$ cat src/rtl/riscv_pkg.sv
// Shared RV32 decode definitions: opcodes, immediate formats, ALU operation
// codes and the ID/EX control bundle.
package riscv_pkg;

    localparam logic [6:0] OP_R      = 7'b0110011;
    localparam logic [6:0] OP_I      = 7'b0010011;
    localparam logic [6:0] OP_LOAD   = 7'b0000011;
    localparam logic [6:0] OP_STORE  = 7'b0100011;
    localparam logic [6:0] OP_BRANCH = 7'b1100011;
    localparam logic [6:0] OP_JAL    = 7'b1101111;
    localparam logic [6:0] OP_LUI    = 7'b0110111;
    localparam logic [6:0] OP_AUIPC  = 7'b0010111;

    typedef enum logic [2:0] {
        IMM_NONE,
        IMM_I,
        IMM_S,
        IMM_B,
        IMM_J,
        IMM_U
    } imm_src_t;

    localparam logic [2:0] ALU_ADD = 3'd0;
    localparam logic [2:0] ALU_SUB = 3'd1;
    localparam logic [2:0] ALU_AND = 3'd2;
    localparam logic [2:0] ALU_OR  = 3'd3;
    localparam logic [2:0] ALU_XOR = 3'd4;
    localparam logic [2:0] ALU_SLT = 3'd5;

    typedef struct packed {
        logic       reg_write;
        logic       alu_src;
        logic       mem_write;
        logic       result_src;
        logic       branch;
        logic [2:0] alu_ctrl;
    } idex_ctrl_t;

    // funct3 selects the operation; sub is instr[30] for R-type, 0 for OP-IMM.
    function automatic logic [2:0] alu_decode(input logic [2:0] funct3, input logic sub);
        logic [2:0] op;
        case (funct3)
            3'b000:  op = sub ? ALU_SUB : ALU_ADD;
            3'b010:  op = ALU_SLT;
            3'b100:  op = ALU_XOR;
            3'b110:  op = ALU_OR;
            3'b111:  op = ALU_AND;
            default: op = ALU_ADD;
        endcase
        return op;
    endfunction

endpackage

$ cat src/rtl/hazard_detect_lu.sv
// Load-use hazard detector: compares the load sitting in the ID/EX slot with
// the source registers of the instruction currently in ID.
module hazard_detect_lu #(
    parameter int RAW = 5
) (
    input  logic           valid_e,
    input  logic           result_src_e,
    input  logic           reg_write_e,
    input  logic [RAW-1:0] rd_e,
    input  logic           valid_d,
    input  logic [RAW-1:0] rs1_d,
    input  logic [RAW-1:0] rs2_d,
    input  logic           uses_rs1_d,
    input  logic           uses_rs2_d,
    input  logic           hold_e,
    output logic           lu,
    output logic           stall_d
);

    logic load_in_e;
    logic src_match;

    assign load_in_e = valid_e && result_src_e && reg_write_e && (rd_e != '0);
    assign src_match = ((rd_e == rs1_d) && uses_rs1_d) || ((rd_e == rs2_d) && uses_rs2_d);

    assign lu      = load_in_e && valid_d && src_match;
    assign stall_d = lu || hold_e;

endmodule

$ cat src/rtl/decode_stage_hz.sv
// RV32 decode stage with register file, immediate generation, load-use stall
// and the ID/EX register. Define DECODE_WB_BYPASS_EN for WB-to-ID write-through.
module decode_stage_hz
    import riscv_pkg::*;
#(
    parameter int XLEN = 32,
    parameter int NREG = 32,
    parameter int RAW  = 5
) (
    input  logic            clk,
    input  logic            rst,
    input  logic            valid_d,
    input  logic [31:0]     instr_d,
    input  logic [XLEN-1:0] pc_d,
    input  logic [XLEN-1:0] pc_plus4_d,
    input  logic [XLEN-1:0] result_w,
    input  logic            reg_write_w,
    input  logic [RAW-1:0]  rd_w,
    input  logic            flush_e,
    input  logic            hold_e,
    output logic            stall_d,
    output logic            valid_e,
    output logic            reg_write_e,
    output logic            alu_src_e,
    output logic            mem_write_e,
    output logic            result_src_e,
    output logic            branch_e,
    output logic [2:0]      alu_ctrl_e,
    output logic [XLEN-1:0] rd1_e,
    output logic [XLEN-1:0] rd2_e,
    output logic [XLEN-1:0] imm_e,
    output logic [XLEN-1:0] pc_e,
    output logic [XLEN-1:0] pc_plus4_e,
    output logic [RAW-1:0]  rs1_e,
    output logic [RAW-1:0]  rs2_e,
    output logic [RAW-1:0]  rd_e,
    output logic [RAW-1:0]  rs1_d,
    output logic [RAW-1:0]  rs2_d
);

    localparam int             IW       = $clog2(NREG);
    localparam logic [RAW:0]   NREG_LIM = (RAW+1)'(NREG);

    typedef struct packed {
        logic            valid;
        idex_ctrl_t      ctrl;
        logic [XLEN-1:0] rd1;
        logic [XLEN-1:0] rd2;
        logic [XLEN-1:0] imm;
        logic [XLEN-1:0] pc;
        logic [XLEN-1:0] pc_plus4;
        logic [RAW-1:0]  rs1;
        logic [RAW-1:0]  rs2;
        logic [RAW-1:0]  rd;
    } idex_t;

    function automatic logic in_range(input logic [RAW-1:0] a);
        return {1'b0, a} < NREG_LIM;
    endfunction

    logic [6:0]      opcode;
    logic [2:0]      funct3;
    logic [RAW-1:0]  rd_d;
    idex_ctrl_t      ctrl_d;
    imm_src_t        imm_src;
    logic            uses_rs1;
    logic            uses_rs2;
    logic [XLEN-1:0] imm_d;
    logic [XLEN-1:0] rd1_d;
    logic [XLEN-1:0] rd2_d;
    logic            lu;
    idex_t           idex_d;
    idex_t           idex_q;

    assign opcode = instr_d[6:0];
    assign funct3 = instr_d[14:12];
    assign rd_d   = RAW'(instr_d[11:7]);
    assign rs1_d  = RAW'(instr_d[19:15]);
    assign rs2_d  = RAW'(instr_d[24:20]);

    // NOTE: every signal written here gets a default first so no path leaves it unassigned (no latch).
    always_comb begin
        ctrl_d   = '0;
        imm_src  = IMM_NONE;
        uses_rs1 = 1'b1;
        uses_rs2 = 1'b0;
        case (opcode)
            OP_LOAD: begin
                ctrl_d.reg_write  = 1'b1;
                ctrl_d.alu_src    = 1'b1;
                ctrl_d.result_src = 1'b1;
                ctrl_d.alu_ctrl   = ALU_ADD;
                imm_src           = IMM_I;
            end
            OP_STORE: begin
                ctrl_d.mem_write = 1'b1;
                ctrl_d.alu_src   = 1'b1;
                ctrl_d.alu_ctrl  = ALU_ADD;
                imm_src          = IMM_S;
                uses_rs2         = 1'b1;
            end
            OP_R: begin
                ctrl_d.reg_write = 1'b1;
                ctrl_d.alu_ctrl  = alu_decode(funct3, instr_d[30]);
                uses_rs2         = 1'b1;
            end
            OP_I: begin
                ctrl_d.reg_write = 1'b1;
                ctrl_d.alu_src   = 1'b1;
                ctrl_d.alu_ctrl  = alu_decode(funct3, 1'b0);
                imm_src          = IMM_I;
            end
            OP_BRANCH: begin
                ctrl_d.branch   = 1'b1;
                ctrl_d.alu_ctrl = ALU_SUB;
                imm_src         = IMM_B;
                uses_rs2        = 1'b1;
            end
            OP_JAL: begin
                ctrl_d.reg_write = 1'b1;
                imm_src          = IMM_J;
                uses_rs1         = 1'b0;
            end
            OP_LUI, OP_AUIPC: begin
                ctrl_d.reg_write = 1'b1;
                ctrl_d.alu_src   = 1'b1;
                ctrl_d.alu_ctrl  = ALU_ADD;
                imm_src          = IMM_U;
                uses_rs1         = 1'b0;
            end
            default: ;
        endcase
        if (!valid_d) begin
            ctrl_d = '0;
        end
    end

    // Every format keeps its sign in instr[31], so the upper fill is shared.
    always_comb begin
        imm_d = {XLEN{instr_d[31]}};
        case (imm_src)
            IMM_I:   imm_d[11:0] = instr_d[31:20];
            IMM_S:   imm_d[11:0] = {instr_d[31:25], instr_d[11:7]};
            IMM_B:   imm_d[12:0] = {instr_d[31], instr_d[7], instr_d[30:25], instr_d[11:8], 1'b0};
            IMM_J:   imm_d[20:0] = {instr_d[31], instr_d[19:12], instr_d[20], instr_d[30:21], 1'b0};
            IMM_U:   imm_d[31:0] = {instr_d[31:12], 12'b0};
            default: imm_d = '0;
        endcase
    end

    logic [XLEN-1:0] rf [NREG];
    logic            wr_ok;
    logic            rs1_ok;
    logic            rs2_ok;

    assign wr_ok  = reg_write_w && (rd_w != '0) && in_range(rd_w);
    assign rs1_ok = (rs1_d != '0) && in_range(rs1_d);
    assign rs2_ok = (rs2_d != '0) && in_range(rs2_d);

    // NOTE: the register file is reset explicitly; software may read a register before writing it.
    always_ff @(posedge clk) begin
        if (!rst) begin
            for (int i = 0; i < NREG; i++) begin
                rf[i] <= '0;
            end
        end else if (wr_ok) begin
            rf[rd_w[IW-1:0]] <= result_w;
        end
    end

    always_comb begin
        rd1_d = rs1_ok ? rf[rs1_d[IW-1:0]] : '0;
        rd2_d = rs2_ok ? rf[rs2_d[IW-1:0]] : '0;
`ifdef DECODE_WB_BYPASS_EN
        if (wr_ok && (rd_w == rs1_d)) rd1_d = result_w;
        if (wr_ok && (rd_w == rs2_d)) rd2_d = result_w;
`endif
    end

    hazard_detect_lu #(
        .RAW(RAW)
    ) u_hazard (
        .valid_e     (idex_q.valid),
        .result_src_e(idex_q.ctrl.result_src),
        .reg_write_e (idex_q.ctrl.reg_write),
        .rd_e        (idex_q.rd),
        .valid_d     (valid_d),
        .rs1_d       (rs1_d),
        .rs2_d       (rs2_d),
        .uses_rs1_d  (uses_rs1),
        .uses_rs2_d  (uses_rs2),
        .hold_e      (hold_e),
        .lu          (lu),
        .stall_d     (stall_d)
    );

    always_comb begin
        idex_d.valid    = valid_d;
        idex_d.ctrl     = ctrl_d;
        idex_d.rd1      = rd1_d;
        idex_d.rd2      = rd2_d;
        idex_d.imm      = imm_d;
        idex_d.pc       = pc_d;
        idex_d.pc_plus4 = pc_plus4_d;
        idex_d.rs1      = rs1_d;
        idex_d.rs2      = rs2_d;
        idex_d.rd       = rd_d;
    end

    // Flush outranks hold; a load-use bubble only forms when EX is accepting.
    // NOTE: state registers use non-blocking assignments so all flops update from pre-edge values.
    always_ff @(posedge clk) begin
        if (!rst) begin
            idex_q <= '0;
        end else if (flush_e) begin
            idex_q <= '0;
        end else if (hold_e) begin
            idex_q <= idex_q;
        end else if (lu) begin
            idex_q <= '0;
        end else begin
            idex_q <= idex_d;
        end
    end

    assign valid_e      = idex_q.valid;
    assign reg_write_e  = idex_q.ctrl.reg_write;
    assign alu_src_e    = idex_q.ctrl.alu_src;
    assign mem_write_e  = idex_q.ctrl.mem_write;
    assign result_src_e = idex_q.ctrl.result_src;
    assign branch_e     = idex_q.ctrl.branch;
    assign alu_ctrl_e   = idex_q.ctrl.alu_ctrl;
    assign rd1_e        = idex_q.rd1;
    assign rd2_e        = idex_q.rd2;
    assign imm_e        = idex_q.imm;
    assign pc_e         = idex_q.pc;
    assign pc_plus4_e   = idex_q.pc_plus4;
    assign rs1_e        = idex_q.rs1;
    assign rs2_e        = idex_q.rs2;
    assign rd_e         = idex_q.rd;

endmodule

$ cat config.mk
export PLATFORM = asap7
export DESIGN_NAME = decode_stage_hz
export DESIGN_NICKNAME = d
export VERILOG_FILES = /design/src/rtl/riscv_pkg.sv /design/src/rtl/hazard_detect_lu.sv /design/src/rtl/decode_stage_hz.sv
export SDC_FILE = /design/constraint.sdc
export NUM_CORES = 2
export LEC_CHECK = 0
export ABC_AREA = 0
export BUFFER_PORTS_ARGS = -buffer_cell BUFx3_ASAP7_75t_R
export CAP_MARGIN = 20
export CORE_AREA = 2 2 65.7 50
export CORNER = BC
export DETAILED_ROUTE_END_ITERATION = 10
export DIE_AREA = 0 0 67.7 52
export SYNTH_ARGS = -nofsm -noshare
export SYNTH_HDL_FRONTEND = slang
export SYNTH_SLANG_ARGS = --single-unit
$ cat constraint.sdc
# times in ps, capacitances in fF
create_clock -name clk -period 320 [get_ports clk]
set_clock_uncertainty 20 [all_clocks]
set_input_delay 64 -clock clk [delete_from_list [all_inputs] [get_ports clk]]
set_output_delay 64 -clock clk [all_outputs]
set_load 1 [all_outputs]
==> flow_summary.toml <==
[status]
outcome = "finished with violations"
violations = "setup timing"

[die]
core_area_mm2 = 0.00304
dieArea_mm2 = 0.00352
initial_core_util_pct = 31.9
dieHeight_um = 52
rows = 177
ios = 334
die_x_um = 67.7

[worst_setup_path]
worst_ep_arrival_time_ps = 256
cp_cell_sequence = "BUFx3 > AND5x1 > OR5x1 > OA21x2 > INVx2 > BUFx3"
cp-start-kind = "flip-flop"
r2r_slack_ps = 10
cpPeakStageDelay_ps = 53
critPathRequiredTime_ps = 236
path_max_fanout = 3
crit_path_top_delay_cell = "DFFHQNx2"
cp_common_cell = "BUFx3"
end_kind = "output pin"
worstSetupPathType = "reg2out"

[timing]
worstMarginPinSlew_ps = 243
tns_ps = -20.0
drv_slew = 0
finalHoldViolations = 0
setup_viol = 1
finalCritPeriodShare_pct = 106
fmax_mhz = 2940
period_minus_slack_ps = 340
layout_setup_ws_ps = -20.0
slew-limit-headroom_pct = 24.2
timing.hold.ws_ps = 9.28
rsz0062_at_grt = "yes"

[synthesis]
syn_nets = 8490
ys_seq_area_share_pct = 35.4
synthArstFlopShare_pct = 0
syn_area_per_cell_um2 = 0.116
ys_warn_count = 1
synthCells = 8351
yosysTopAreaCellShare_pct = 35.4
synth_common_cells = "AO21x1 (1293), INVx1 (1200), DFFHQNx1 (1176), AND3x1 (1040), BUFx2 (824)"
ys_types = 35
synth_area_um2 = 969
synth_area_leader_cell = "DFFHQNx1"
yosys-top-cells-area = "DFFHQNx1 (35%), AO21x1 (12%), AND3x1 (9.4%)"
yosysMostFrequentCell = "AO21x1"
ys.flop_type = "DFFHQNx1"
ys_ff_latch = 1176

[route]
drc_errors = 0
wl_m4_um = 5890
via_count = 83400
final_antenna_net_count = 0
vias_per_cell = 9.05
avgRoutedWirePerCell_um = 3.65
dr.first_iter.drc_count = 2757
first_pass_iters = 5
wl_m3_um = 14700
routed_wl_um = 33600
wl_m2_um = 12300

[global_routing]
grt_use_m2_pct = 27.2
grt_pass1_wl_um = 46400
grt_max_degree = 111
use_m3_pct = 19.9
busiest_layer = "M2"
grt_use_m4_pct = 4.22
grt.total_usage_pct = 10.8
grt_pass1_vias = 69200
gr-total-overflow = 0

[placed_design]
place.gp.congestion = 0.620
dpl.hpwl_um = 22100
io_buffers = 333

[clocking]
clk_pin_slew_ps = 20
clk_latency_ps = 83
root_buffer = "BUFx16f"
cts_tree = "done"
numCtsBuffers = 56
clock-sinks = 1176
ctsHtreeMaxLevel = 2
clock_path_buffers = 3

[power]
power_leakage_nw = 754
power_density_mw_per_mm2 = 11800
peakVddDrop_uv = 8770

[min_path]
hp-class = "in2reg"

[cells_and_area]
layout-area-overhead-vs-synth_pct = 9.03
drive_gt1_share_pct = 30.0
final_nets = 8774
post-route-util_pct = 34.8
antennaDiodeCount = 0

[flow_run]
cap_violations = 0
[registers in the layout (all words and copies together) (netlist names)]
signal and flops:
alu_ctrl_e 3, alu_src_e 1, branch_e 1, imm_e 32
mem_write_e 1, pc_e 32, pc_plus4_e 32, rd1_e 32
rd2_e 32, rd_e 5, reg_write_e 1, result_src_e 1
rf 992, rs1_e 5, rs2_e 5, valid_e 1
[cell type report]
cell class                      instances  area, µm²
Clock buffer                           96       31.0
Clock inverter                          7      0.846
Fill cell                           13600       1980
Inverter                             1200       52.6
Multi-Input combinational cell       5109        510
Sequential cell                      1176        343
Tap cell                              533       15.5
Timing Repair Buffer                 1092        104
[placed cells by master (no fill, tap or decap), types with 5 or more instances in the layout]
cell / instances
AO32x1: 47
AND3x1: 1040
AO22x1: 89
XNOR2x1: 5
OR3x1: 142
NOR2x1: 109
BUFx24: 60
XNOR2x2: 5
BUFx16f: 5
AOI21x1: 36
AO21x1: 1293
OAI21x1: 64
BUFx4f: 16
OA31x2: 32
DFFHQNx1: 1173
BUFx3: 558
BUFx12: 11
NAND2x1: 704
AND4x1: 9
OA211x2: 704
AND2x2: 347
BUFx6f: 199
AO211x2: 64
NAND3x1: 32
OAI22x1: 64
INVx3: 9
AO221x1: 64
OA222x2: 32
INVx1: 1194
OR2x2: 81
OA22x2: 32
BUFx2: 338
OA21x2: 30
OA33x2: 65
[worst paths after layout]
check | startpoint | endpoint | depth (start not counted)
worst min-delay path | result_w[11] | rf[20][11] | 3
worst min register to register | rd2_e[10] | rd2_e[10] | 1
worst max register to register | rd_e[2] | pc_plus4_e[23] | 9
worst max-delay path | rd_e[2] | stall_d | 6
[metal layers]
metal  vias up  part of all wire (%)
M2       45700                    37
M7           -                     0
M5          29                   2.1
M3        8131                    44
M4         558                    17
M6           0                 0.056
M1       29000                     -
[power breakdown]
part           internal, mW  total (mW)  switching (mW)
Combinational         0.824        1.86            1.03
Clock                  2.87        4.95            2.08
Sequential             5.61        5.65          0.0432
Total                  9.30        12.5            3.16
[critical path: cells and delay by family, from the launching register on]
| family | cells | cell delay (ps) |
|---|---|---|
| flops | 1 | 53 |
| compound gates | 1 | 24 |
| simple gates | 2 | 59 |
| buf+inv | 3 | 38 |
[per-stage QoR]
stage / setup slack (ps) / instances / total power [mW] / instance area (µm²)
finish: -20.0 / 9213 / 12.5 / 1060
global route: -33.6 / 9213 / 12.7 / 1060
CTS: -34.6 / 9213 / 12.4 / 1060
detailed placement: -3.25 / 8777 / 7.58 / 1000
global placement: -6.83 / 8777 / 7.58 / 1000
floorplan: 12.4 / 8351 / 7.18 / 969
[logic make-up after synthesis]
group           Yosys count  synth area share [%]
compound gates         2620                  29.7
xor+xnor                 11                 0.190
buf+inv                2066                  12.0
flops                  1176                  35.4
simple gates           2478                  22.7
[what timing repair did]
item                                    CTS  global route
resized for setup                         3             1
endpoints found under the hold margin   959             0
pin swaps                                 3             4
hold buffers                            328             0
endpoints found under the setup margin    1             1
setup buffers                             5             0
Power figures use the tool's default switching activity.
